[src/rtl/pic_pkg.sv]
// Shared 8259A definitions: IR level constants and the vector helpers used
// for priority rotation. Also imported by the control logic block.
package pic_pkg;

    localparam int         PIC_LEVELS = 8;

    localparam logic [2:0] IR0 = 3'd0;
    localparam logic [2:0] IR1 = 3'd1;
    localparam logic [2:0] IR2 = 3'd2;
    localparam logic [2:0] IR3 = 3'd3;
    localparam logic [2:0] IR4 = 3'd4;
    localparam logic [2:0] IR5 = 3'd5;
    localparam logic [2:0] IR6 = 3'd6;
    localparam logic [2:0] IR7 = 3'd7;

    // Circular right rotation of an 8-bit vector by n places.
    function automatic logic [7:0] rotate_right8(input logic [7:0] v, input logic [2:0] n);
        logic [15:0] doubled;
        doubled = {v, v} >> n;
        return doubled[7:0];
    endfunction

    // Circular left rotation of an 8-bit vector by n places.
    function automatic logic [7:0] rotate_left8(input logic [7:0] v, input logic [2:0] n);
        logic [15:0] doubled;
        doubled = {v, v} << n;
        return doubled[15:8];
    endfunction

    // Index of the set bit of a one-hot vector (0 for an all-zero vector).
    function automatic logic [2:0] onehot8_to_idx(input logic [7:0] v);
        logic [2:0] idx;
        idx = 3'd0;
        for (int k = 0; k < PIC_LEVELS; k++) begin
            if (v[k]) begin
                idx = idx | 3'(k);
            end
        end
        return idx;
    endfunction

endpackage

[src/rtl/pic_priority_select.sv]
// Picks the highest-priority set bit of a request vector under the current
// rotation. The bit just above 'lowest' is the most important one, so the
// vector is rotated to put it at bit 0, the lowest set bit is isolated, and
// the result is rotated back into IR numbering.
module pic_priority_select
    import pic_pkg::*;
(
    input  logic [7:0] vector,
    input  logic [2:0] lowest,
    output logic [7:0] winner
);

    logic [2:0] w_shift;
    logic [7:0] w_rotated;
    logic [7:0] w_isolated;

    assign w_shift    = lowest + 3'd1;
    assign w_rotated  = rotate_right8(vector, w_shift);
    // Two's-complement trick keeps only the least significant set bit.
    assign w_isolated = w_rotated & (~w_rotated + 8'd1);
    assign winner     = rotate_left8(w_isolated, w_shift);

endmodule

[src/rtl/pic_priority_resolver.sv]
// 8259A interrupt request front end: IRR capture in edge or level mode,
// IMR masking, ISR set/clear and fixed/rotating priority resolution that
// feeds the control logic block.
module pic_priority_resolver
    import pic_pkg::*;
#(
    parameter logic [2:0] RESET_PRIORITY = 3'd7
) (
    input  logic       clk,
    input  logic       reset,
    input  logic [7:0] ir_in,
    input  logic       level_or_edge_triggered,
    input  logic [7:0] interrupt_mask,
    input  logic       special_mask_mode,
    input  logic       freeze,
    input  logic       latch_isr,
    input  logic [7:0] end_of_interrupt,
    input  logic       rotate_on_eoi,
    input  logic       priority_load,
    input  logic [2:0] priority_level,
    output logic [7:0] interrupt,
    output logic       int_req,
    output logic [7:0] highest_level_in_service,
    output logic [7:0] irr,
    output logic [7:0] isr
);

    logic [7:0] r_irr;
    logic [7:0] r_isr;
    logic [7:0] r_interrupt;
    logic       r_int_req;
    logic [7:0] r_ir_prev;
    logic [2:0] r_lowest;

    logic [2:0] w_shift;
    logic [7:0] w_candidate;
    logic [7:0] w_eff_isr;
    logic [7:0] w_req_winner;
    logic [7:0] w_isr_winner;
    logic [7:0] w_req_rot;
    logic [7:0] w_isr_rot;
    logic [7:0] w_interrupt_next;
    logic [7:0] w_irr_next;
    logic [7:0] w_isr_next;
    logic [7:0] w_eoi_rot;
    logic [7:0] w_eoi_top;
    logic [2:0] w_eoi_idx;
    logic [2:0] w_lowest_next;

    assign w_shift     = r_lowest + 3'd1;
    assign w_candidate = r_irr & ~interrupt_mask;
    // In special mask mode a masked in-service level no longer blocks others.
    assign w_eff_isr   = special_mask_mode ? (r_isr & ~interrupt_mask) : r_isr;

    pic_priority_select u_req_select (
        .vector (w_candidate),
        .lowest (r_lowest),
        .winner (w_req_winner)
    );

    pic_priority_select u_isr_select (
        .vector (w_eff_isr),
        .lowest (r_lowest),
        .winner (w_isr_winner)
    );

    // In rotated space a smaller one-hot value means a higher priority, so a
    // plain magnitude compare tells whether the request outranks the ISR.
    assign w_req_rot = rotate_right8(w_req_winner, w_shift);
    assign w_isr_rot = rotate_right8(w_isr_winner, w_shift);

    // Request wins only when strictly above the highest in-service level.
    always_comb begin
        w_interrupt_next = 8'h00;
        if ((w_req_rot != 8'h00) && ((w_isr_rot == 8'h00) || (w_req_rot < w_isr_rot))) begin
            w_interrupt_next = w_req_winner;
        end
    end

    // Per-level IRR capture; the latch_isr clear overrides freeze and any new set.
    generate
        for (genvar gi = 0; gi < PIC_LEVELS; gi++) begin : g_irr
            assign w_irr_next[gi] =
                (latch_isr & r_interrupt[gi]) ? 1'b0 :
                freeze                        ? r_irr[gi] :
                level_or_edge_triggered       ? ir_in[gi] :
                (ir_in[gi] & (r_irr[gi] | ~r_ir_prev[gi]));
        end
    endgenerate

    // Clear first, then set, so a level latched in the same cycle stays set.
    assign w_isr_next = (r_isr & ~end_of_interrupt) | (latch_isr ? r_interrupt : 8'h00);

    // Highest-priority level named by an EOI becomes the new lowest priority.
    assign w_eoi_rot = rotate_right8(end_of_interrupt, w_shift);
    assign w_eoi_top = rotate_left8(w_eoi_rot & (~w_eoi_rot + 8'd1), w_shift);
    assign w_eoi_idx = onehot8_to_idx(w_eoi_top);

    // Lowest-priority register update; an explicit set-priority load wins.
    always_comb begin
        w_lowest_next = r_lowest;
        if (priority_load) begin
            w_lowest_next = priority_level;
        end else if (rotate_on_eoi && (|end_of_interrupt)) begin
            w_lowest_next = w_eoi_idx;
        end
    end

    // State registers; interrupt and INT are held while an INTA sequence freezes them.
    always_ff @(posedge clk) begin
        if (reset) begin
            r_irr       <= 8'h00;
            r_isr       <= 8'h00;
            r_interrupt <= 8'h00;
            r_int_req   <= 1'b0;
            r_ir_prev   <= 8'h00;
            r_lowest    <= RESET_PRIORITY;
        end else begin
            r_irr     <= w_irr_next;
            r_isr     <= w_isr_next;
            r_ir_prev <= ir_in;
            r_lowest  <= w_lowest_next;
            if (!freeze) begin
                r_interrupt <= w_interrupt_next;
                r_int_req   <= |w_interrupt_next;
            end
        end
    end

    assign interrupt                = r_interrupt;
    assign int_req                  = r_int_req;
    assign highest_level_in_service = w_isr_winner;
    assign irr                      = r_irr;
    assign isr                      = r_isr;

endmodule

[config.mk]
export PLATFORM = ihp-sg13g2
export DESIGN_NAME = pic_priority_resolver
export DESIGN_NICKNAME = d
export VERILOG_FILES = /design/src/rtl/pic_pkg.sv /design/src/rtl/pic_priority_select.sv /design/src/rtl/pic_priority_resolver.sv
export SDC_FILE = /design/constraint.sdc
export NUM_CORES = 1
export LEC_CHECK = 0
export ABC_AREA = 0
export BUFFER_PORTS_ARGS = -buffer_cell sg13g2_buf_2
export CAP_MARGIN = 20
export CORE_UTILIZATION = 40
export DETAILED_ROUTE_END_ITERATION = 16
export PLACE_DENSITY = 0.59
export SLEW_MARGIN = 30
export SYNTH_ARGS = -nofsm -noshare
export SYNTH_HDL_FRONTEND = slang
export SYNTH_HIERARCHICAL = 1
export SYNTH_SLANG_ARGS = --single-unit
export TNS_END_PERCENT = 5
[constraint.sdc]
create_clock -name clk -period 3.4 [get_ports clk]
set_input_delay 0.68 -clock clk [delete_from_list [all_inputs] [get_ports clk]]
set_output_delay 0.68 -clock clk [all_outputs]
set_load 0.005 [all_outputs]
Yosys cells after proc, flatten, opt, wreduce, memory -nomap -nowiden:

Cells that the tools add are included.

* add/subtract/negate cells: 4
* bitwise logic cells: 44
* multiplexer cells: 20
* shift operators: 8
* reduce and logical (&&, ||, !) cells: 16
* magnitude comparators: 1

Operators by type and width (count)
* 16-bit by 3-bit right shift with 8-bit output: 5
* 8-bit AND: 6
* 16-bit by 3-bit left shift with 16-bit output: 3
* 8-bit NOT: 5
* 8-bit by 1-bit adder with 8-bit output, second input constant: 3
* 8-bit 2-to-1 mux: 3
* 3-bit 2-to-1 mux: 6
* 1-bit AND: 16
* 2-bit OR reduction: 8
* 8-bit OR reduction: 2
* 1-bit 2-to-1 mux: 9
* 8-bit zero test: 1
* 8-bit less-than comparator: 1
* 1-bit NOT: 8
* 1-bit OR: 8
* 8-bit OR: 1
* 8-bit nonzero test: 1
* 2-bit 2-to-1 mux: 2
* 3-bit by 1-bit adder with 3-bit output, second input constant: 1
* 1-bit logical AND: 2
* 2-bit nonzero test: 1
* 1-bit logical OR: 1

* word-level logic and storage cells: 106
* output and inout port bits: 33
* register bits after elaboration: 36
* bits of input ports: 35

Logic depth before layout (Yosys ltp):

Gate-level depths: netlist of the first run.

* depth in word-level cells: 15
* gate-level depth with buffers: 19
* depth with buffers taken out: 17

Cells and area by module:

Netlist of the first run, hierarchy kept.

Modules (own cells, without submodules)
* pic_priority_resolver: times used 1, area an instance 5762.3 um^2, seq. area each 1763.6 um^2, cells each 374
* pic_priority_select: times used 2, area an instance 2177.1 um^2, seq. area each 0.0 um^2, cells each 179

Worst setup path after synthesis of the first run:

No wires, ideal clock.

* kind: in2reg
* from: input port special_mask_mode
* to: register r_interrupt[0], in the netlist interrupt[0]
* required time: 3273 ps
* arrival: 3187 ps
* setup time: 127 ps
* path slack: 86 ps
* buffers on the path: 3
* stages: 19
* path through: buf_1 > a21oi_1 > mux4_1 > or2_1 > mux2_1 > nor3_2 > buf_8 > nand4_1 > nor2b_1 > a221oi_1 > mux4_1 > inv_1 > nand3_1 > o21ai_1 > a221oi_1 > nor2b_1 > a221oi_1 > buf_4 > o21ai_1

* cells in the longest elaborated chain, start to end: 11
* elaborated cells on any way between the ends: 12
* classes of those cells: add/sub (1); order compare (1); shift (3); mux (2); bitwise (2); reduce/logical (3)

Ends and longest elaborated chain
* from (decl): RTL line pic_priority_resolver.sv:14 `input logic special_mask_mode,`
* 8-bit 2-to-1 mux (*): RTL line pic_priority_resolver.sv:53 `assign w_eff_isr = special_mask_mode ? (r_isr & ~interrupt_mask) : r_isr;`
* named net w_eff_isr[4]: RTL line pic_priority_resolver.sv:37 `logic [7:0] w_eff_isr;`
* 16-bit by 3-bit right shift with 8-bit output (*): RTL line pic_pkg.sv:19 `doubled = {v, v} >> n;`
* 8-bit NOT: RTL line pic_priority_select.sv:20 `assign w_isolated = w_rotated & (~w_rotated + 8'd1);`
* 8-bit by 1-bit adder with 8-bit output: RTL line pic_priority_select.sv:20
* 8-bit AND (*): RTL line pic_priority_select.sv:20
* 16-bit by 3-bit left shift with 16-bit output (*): RTL line pic_pkg.sv:26 `doubled = {v, v} << n;`
* named net highest_level_in_service[0]: RTL line pic_priority_resolver.sv:23 `output logic [7:0] highest_level_in_service,`
* 16-bit by 3-bit right shift with 8-bit output (*): RTL line pic_pkg.sv:19
* 8-bit less-than comparator / 8-bit zero test (equally long branches): RTL line pic_priority_resolver.sv:75 `if ((w_req_rot != 8'h00) && ((w_isr_rot == 8'h00) || (w_req_rot < w_isr_rot))) begin`
* 1-bit logical OR (*): RTL line pic_priority_resolver.sv:75
* 1-bit logical AND (*): RTL line pic_priority_resolver.sv:75
* 8-bit 2-to-1 mux (*): RTL line pic_priority_resolver.sv:75
* to (signal assigned): RTL line pic_priority_resolver.sv:124 `r_interrupt <= w_interrupt_next;`
* to (decl): RTL line pic_priority_resolver.sv:30 `logic [7:0] r_interrupt;`

The timed path passes the listed nets; every way through them passes the cells marked *.
A chain may end at the register's enable or synchronous reset.

Worst setup path after layout of the first run:

* from: input port special_mask_mode
* to: register r_interrupt[6], in the netlist interrupt[6]

* cells in the longest elaborated chain, start to end: 11
* elaborated cells on any way between the ends: 12
* classes of those cells: add/sub (1); order compare (1); shift (3); mux (2); bitwise (2); reduce/logical (3)

Ends and longest elaborated chain (RTL line)
* 8-bit 2-to-1 mux (*): pic_priority_resolver.sv:53
* named net w_eff_isr[5]: pic_priority_resolver.sv:37
* 16-bit by 3-bit right shift with 8-bit output (*): pic_pkg.sv:19
* 8-bit NOT: pic_priority_select.sv:20
* 8-bit by 1-bit adder with 8-bit output: pic_priority_select.sv:20
* 8-bit AND (*): pic_priority_select.sv:20
* 16-bit by 3-bit left shift with 16-bit output (*): pic_pkg.sv:26
* 16-bit by 3-bit right shift with 8-bit output (*): pic_pkg.sv:19
* 8-bit less-than comparator / 8-bit zero test (equally long branches): pic_priority_resolver.sv:75
* 1-bit logical OR (*): pic_priority_resolver.sv:75
* 1-bit logical AND (*): pic_priority_resolver.sv:75
* 8-bit 2-to-1 mux (*): pic_priority_resolver.sv:75

Marks and branches as above.

==> results of run 1 <==
[critical path: stages]
cell	delay, ps
buf_16	60
a21oi_2	90
buf_1	90
mux4_1	250
buf_1	100
or2_1	120
nor3_2	180
buf_2	150
nand3_1	130
nor2b_2	120
o21ai_1	190
buf_1	130
mux4_1	230
nand2b_1	100
nand3_1	90
nand2_1	70
nand3_1	80
o21ai_1	150
a221oi_1	120
buf_4	130
o21ai_1	90
[metrics by stage]
step	worst slack, ps	hold WS (ps)	TNS [ps]
after CTS	16.27	309.1	0
after detailed placement	-285.3	302.0	-2280
final	94.92	310.1	0
after global routing	-67.26	336.2	-370.8
after floorplan	86.07	280.1	0
after global placement	-166.2	309.4	-1333
[kinds of logic after synthesis]
logic type	Yosys count
multiplexers	91
XOR/XNOR	4
flip-flops	36
other	1
buffers and inverters	105
AND/OR/NAND/NOR	323
AO/OA/AOI/OAI	172
[Yosys cell counts, types with 3 or more instances]
| library cell | n |
|---|---|
| a21o_1 | 15 |
| buf_2 | 10 |
| nor4_1 | 10 |
| nand3_1 | 36 |
| nand4_1 | 4 |
| nand2_1 | 53 |
| buf_1 | 23 |
| nor2_1 | 52 |
| and4_1 | 3 |
| mux2_1 | 45 |
| a221oi_1 | 27 |
| buf_4 | 6 |
| xnor2_1 | 4 |
| nor3_2 | 3 |
| inv_1 | 47 |
| mux4_1 | 44 |
| nand2b_1 | 28 |
| nor3_1 | 27 |
| inv_2 | 3 |
| a22oi_1 | 17 |
| or2_1 | 20 |
| buf_16 | 5 |
| buf_8 | 9 |
| and2_1 | 18 |
| a21oi_1 | 61 |
| nand3b_1 | 6 |
| dfrbpq_1 | 36 |
| o21ai_1 | 52 |
| nor2b_1 | 52 |
[area by class of cell]
cell class                      count  area, µm²  area share
Clock inverter                      4      21.77    0.001791
Timing Repair Buffer              263       2217      0.1823
Sequential cell                    36       1764      0.1450
Multi-Input combinational cell    590       7385      0.6073
Clock buffer                        9      212.3     0.01746
Inverter                           52      299.4     0.02462
Tie cell                           36      261.3     0.02149
[registers in the layout, indices dropped and copies added (netlist names)]
signal,cells
irr,8
r_ir_prev,8
interrupt,8
int_req,1
r_lowest,3
isr,8
[power groups by stage]
| stage | combinational (mW) | clock [mW] | sequential, mW |
|---|---|---|---|
| finish | 0.962 | 0.315 | 0.642 |
| floorplan | 0.692 | 0 | 0.638 |
| global placement | 0.882 | 0 | 0.648 |
| global route | 1.04 | 0.335 | 0.646 |
| detailed placement | 0.898 | 0 | 0.647 |
| CTS | 0.904 | 0.318 | 0.643 |
[placed cells by master, fill, tap and decap left out, drive strengths merged, types with 4 or more instances in the layout]
cell type  synthesis  final
a21oi             61     61
or2               20     20
nand4              4      4
a221oi            27     27
nand3b             6      6
buf               53    272
o21ai             52     52
and2              20     20
mux4              44     44
nand2b            28     28
mux2              47     47
a21o              15     15
nand3             36     36
nor2              52     52
a22oi             17     17
inv               52     56
dfrbpq            36     36
nor2b             52     52
tiehi              1     36
nand2             55     55
nor4              12     12
xnor2              4      4
nor3              30     30
[routing by layer]
layer / track usage / vias up / wire, µm
Metal1: - / 3208 / -
Metal2: 0.2094 / 2941 / 13200
Metal3: 0.1463 / 220 / 11770
Metal4: 0.002128 / 0 / 1113
Metal5: 0 / - / 0
[what timing repair did]
action | CTS | global route
setup buffers | 2 | 55
setup endpoints to repair | 8 | 9
gates resized for setup | 8 | 46
cloned | 0 | 0
pin swaps | 1 | 31
[final timing paths]
path | from | endpoint | cells past startpoint
worst max-delay path | special_mask_mode | interrupt[6] | 21
worst min-delay path | interrupt[7] | interrupt[7] | 2
worst max register to register | r_lowest[1] | interrupt[6] | 20
worst min register to register | interrupt[7] | interrupt[7] | 2
==> results.py, run 1 <==
metrics = {
    "pwr": {
        "irDropWorstVdd_v": 0.003263,
        "power_density_nw_per_um2": 157.9,
        "report.power.total_mw": 1.920,
        "seqPwrFrac": 0.335,
        "clock_power_share": 0.164,
        "power.share.combinational": 0.501,
        "p_leak_nw": 827.1,
        "cell_internal_pwr_mw": 1.289,
        "switchingPower_mw": 0.6297,
        "power.switching_fraction": 0.3281,
    },
    "finish": {
        "final_cell_area_um2": 12160,
        "post_layout_utilization_of_the_core": 0.4953,
        "area_growth_from_synthesis_to_final_layout_pct": 20.19,
        "final_net_count": 1023,
        "layoutNonFillerInstCount": 990,
        "drive_above_1_share": 0.1566,
        "n_fill_cell": 1516,
        "n_antenna_cell": 0,
    },
    "die": {
        "std_cell_rows": 41,
        "floorplan.core_area_um2": 24550,
        "die_height_um": 194.0,
        "nWellTaps": 0,
        "number_of_top_level_design_ports": 68,
        "dieArea_um2": 37650,
        "dieWidth_um": 194.0,
        "initial_core_util": 0.4121,
    },
    "synthesis": {
        "yosys.cell_types.count": 38,
        "synth.area.mux_share": 0.2504,
        "seq_area_frac_synth": 0.1743,
        "syn-cell-area_um2": 10120,
        "synth.avg_cell_area_um2": 13.82,
        "postSynthCellCount": 732,
        "main_combinational_cell_family_by_area_after_synthesis": "simple AND/OR/NAND/NOR gates",
        "ffs_latches_synth": 36,
        "synth_area_leader_cell": "dfrbpq_1",
        "synth-simple-area-share": 0.2846,
        "synth_compound_area_frac": 0.1771,
        "ys_dominant_reg_cell": "dfrbpq_1",
        "synthTopCellsByArea": "dfrbpq_1, mux4_1, mux2_1",
        "post_synth_xor_area_fraction": 0.005739,
        "synth_warnings": 5,
        "top_area_cell_type_share_of_the_netlist_area": 0.1743,
    },
    "timing": {
        "drv_fanout": 0,
        "final-setup-viol-count": 0,
        "finalMaxSlewViolations": 0,
        "timing.final.hold_violations": 0,
        "slew_headroom": 0.8545,
        "timing.fmax_ghz": 0.3026,
        "min_period_ps": 3305,
        "layout_worst_path_cycle_share": 0.9721,
        "worst-slew-pin-transition_ps": 364.8,
        "finClkSkew_ps": 3.011,
    },
    "placement": {
        "placed_inst_area_um2": 11240,
        "port_buffers": 67,
        "placed_cell_count": 920,
        "finalWeightedCongestion": 0.5524,
        "final_hpwl_from_detailed_placement_um": 21100,
    },
    "worst_setup_path": {
        "worst-setup-path-type": "in2reg",
        "crit_path_start_kind": "input port",
        "worst-endpoint-required_ps": 3430,
        "cp_data_arrival_time_ps": 3340,
        "timing.critical_path.to_type": "flip-flop",
        "worstPathMaxFanout": 8,
        "ff2ff_setup_slack_ps": 210,
    },
    "cts": {
        "clock_tree.htree_level_count": 3,
        "root_buffer": "buf_8",
        "postCtsHoldBufs": 0,
        "cts_inserted_buffers": 9,
        "clkTransAtPathRegs_ps": 30,
        "clock_tree_from_tritoncts": "done",
        "clock-sinks": 36,
        "max-clock-path-buffers": 2,
        "insertion_delay_ps": 170,
    },
    "global_routing": {
        "gr-total-overflow": 0,
        "grt.total_usage": 0.08792,
        "antenna_found_initial": 0,
        "grt_pass1_wl_um": 39490,
        "grt_pass1_vias": 6218,
        "largest_net_degree_at_the_start_of_global_routing": 9,
    },
    "route": {
        "post_drt_wl_per_cell_um": 26.35,
        "dr_total_vias": 6369,
        "drt_wirelength_um": 26090,
        "drt-pass1-iter-count": 5,
        "drt_drc_violations_left": 0,
        "postRouteAntennaNets": 0,
        "drt-vias-per-instance": 6.433,
        "dr.first_iter.drc_count": 349,
    },
    "min_path": {
        "worstHoldPathType": "reg2reg",
    },
    "run_status": {
        "status": "complete, no violations",
    },
    "run": {
        "max_cap_viol_count": 0,
    },
}
Power figures use the tool's default switching activity.
==> inputs of run 2 (changes only) <==
REMOVE_ABC_BUFFERS = 1   (was not set)
==> run 2 against run 1 <==
Largest cell class unchanged; clock power hardly changed; routed wire length grew 0.87%; sequential share of layout area increased by 0.20 points; via count is 0.46% higher; clock skew rose by 1.4 ps; worst setup slack gained 10 ps; cell count shrank 2.2%; die area is the same; count of clock-buffer cells in the layout did not move; core utilization shrank 0.67 points; final area fell by 1.4%.
==> results.py, run 2 (synthesis gave the netlist of run 1 again) <==
metrics = {
    "worst_setup_path": {
        "timing.critical_path.to_type": "flip-flop",
        "critical_path.n_buffers_inverters": 5,
        "crit_chain": "buf_2 -> nor2b_2 -> mux4_1 -> or2_1 -> mux2_1 -> nor3_2 -> buf_2 -> and4_1 -> nor3_2 -> o21ai_1 -> buf_2 -> mux4_1 -> buf_1 -> nand2b_1 -> nand3_1 -> nand2_2 -> a22oi_1 -> o21ai_1 -> a221oi_1 -> buf_4 -> o21ai_1",
        "crit_path_start_kind": "input port",
        "critical_path.slowest_cell": "mux4_1",
        "worstPathMaxFanout": 8,
        "worst_path_largest_cell_delay_ps": 250,
        "cp_top_family": "simple AND/OR/NAND/NOR gates",
        "worst-endpoint-required_ps": 3440,
        "worst-setup-path-type": "in2reg",
        "cp_data_arrival_time_ps": 3340,
    },
    "cts": {
        "root_buffer": "buf_8",
        "clock_tree.htree_level_count": 3,
        "clock_tree_from_tritoncts": "done",
        "clkTransAtPathRegs_ps": 30,
        "max-clock-path-buffers": 2,
        "cts_inserted_buffers": 9,
        "insertion_delay_ps": 170,
        "clock-sinks": 36,
    },
    "timing": {
        "unrepaired_setup_endpoints_after_global_routing": "true",
        "timing.final.hold_violations": 0,
        "slew_headroom": 0.8498,
        "finClkSkew_ps": 4.422,
        "final-setup-viol-count": 0,
        "worst-slew-pin-transition_ps": 376.7,
        "min_period_ps": 3295,
        "drv_fanout": 0,
        "sum_of_negative_setup_slack_ps": 0,
        "finalMaxSlewViolations": 0,
        "timing.fmax_ghz": 0.3035,
        "layout_worst_path_cycle_share": 0.9691,
    },
    "route": {
        "drt_drc_violations_left": 0,
        "post_drt_wl_per_cell_um": 27.18,
        "drt_wirelength_um": 26310,
        "dr.first_iter.drc_count": 421,
        "drt-vias-per-instance": 6.610,
        "drt-pass1-iter-count": 5,
        "dr_total_vias": 6398,
        "postRouteAntennaNets": 0,
    },
    "finish": {
        "drive_above_1_share": 0.1643,
        "layout.cells.most_common": "buf_1",
        "n_fill_cell": 1519,
        "most-common-layout-cells": "buf_1, buf_2, o21ai_1",
        "final_net_count": 1001,
        "area_growth_from_synthesis_to_final_layout_pct": 18.56,
        "post_layout_utilization_of_the_core": 0.4886,
        "n_antenna_cell": 0,
        "layoutNonFillerInstCount": 968,
    },
    "die": {
        "nWellTaps": 0,
        "die_height_um": 194.0,
        "number_of_top_level_design_ports": 68,
        "initial_core_util": 0.4121,
        "floorplan.core_area_um2": 24550,
        "std_cell_rows": 41,
        "dieWidth_um": 194.0,
        "dieArea_um2": 37650,
    },
    "run_status": {
        "status": "complete, no violations",
    },
    "global_routing": {
        "grt.total_usage": 0.08955,
        "antenna_found_initial": 0,
        "largest_net_degree_at_the_start_of_global_routing": 9,
        "grt_pass1_wl_um": 40060,
        "grt_pass1_vias": 6202,
        "gr-total-overflow": 0,
    },
    "pwr": {
        "p_leak_nw": 836.5,
        "irDropWorstVdd_v": 0.001832,
        "power_density_nw_per_um2": 160.4,
    },
    "run": {
        "max_cap_viol_count": 0,
    },
    "placement": {
        "port_buffers": 67,
        "finalWeightedCongestion": 0.5284,
        "final_hpwl_from_detailed_placement_um": 21410,
        "placed_cell_count": 909,
    },
    "min_path": {
        "worstHoldPathType": "reg2reg",
    },
}
-- run 2: worst paths after layout --
kind / slack, ps / end / depth (start not counted) / startpoint
setup / recovery: 110 / interrupt[3] / 21 / interrupt_mask[5]
hold / removal: 320 / isr[7] / 2 / isr[7]
setup reg to reg: 170 / interrupt[3] / 21 / r_lowest[0]
hold reg to reg: 320 / isr[7] / 2 / isr[7]
-- run 2: layout make-up --
class | count | area, µm² | area share
Sequential cell | 36 | 1764 | 0.1470
Multi-Input combinational cell | 590 | 7408 | 0.6176
Tie cell | 36 | 261.3 | 0.02178
Inverter | 52 | 299.4 | 0.02496
Timing Repair Buffer | 241 | 2029 | 0.1691
Clock buffer | 9 | 212.3 | 0.01770
Clock inverter | 4 | 21.77 | 0.001815
-- run 2: routing by layer --
layer / wire length, µm / part of all wire / up-vias / GRT usage
Metal1: - / - / 3157 / -
Metal4: 1247 / 0.047 / 5 / 0.002601
Metal3: 11720 / 0.45 / 243 / 0.1467
Metal2: 13320 / 0.51 / 2993 / 0.2157
Metal5: 29 / 0.0011 / - / 0
-- run 2: through the flow --
step | power [mW] | cell area [µm²] | setup WS, ps | hold WS [ps]
floorplan | 1.297 | 9587 | -1391 | 280.1
global placement | 1.515 | 11150 | -46.10 | 310.9
detailed placement | 1.531 | 11150 | -167.9 | 317.2
CTS | 1.850 | 11390 | 17.16 | 324.9
global route | 2.026 | 12000 | -55.41 | 340.2
finish | 1.923 | 12000 | 105.0 | 320.3
-- run 2: repair_timing --
action,CTS,global route
hold buffers,0,0
gates resized for setup,0,61
endpoints found under the setup margin,0,9
setup buffers,0,46
-- run 2: worst reg2reg max path, stage by stage (launching register included) --
cell,delay [ps]
dfrbpq_1,280
buf_4,210
buf_1,130
mux4_1,220
or2_1,150
mux2_1,150
nor3_2,170
buf_2,140
and4_1,180
nor3_2,40
o21ai_1,120
buf_2,130
mux4_1,240
buf_1,100
nand2b_1,60
nand3_1,60
nand2_2,70
a22oi_1,90
o21ai_1,90
a221oi_1,210
buf_4,180
o21ai_1,70
-- run 2: power breakdown --
part | switching [mW] | internal, mW | total (mW)
sequential | 0.0253 | 0.619 | 0.644
clock | 0.117 | 0.198 | 0.315
combinational | 0.497 | 0.467 | 0.964
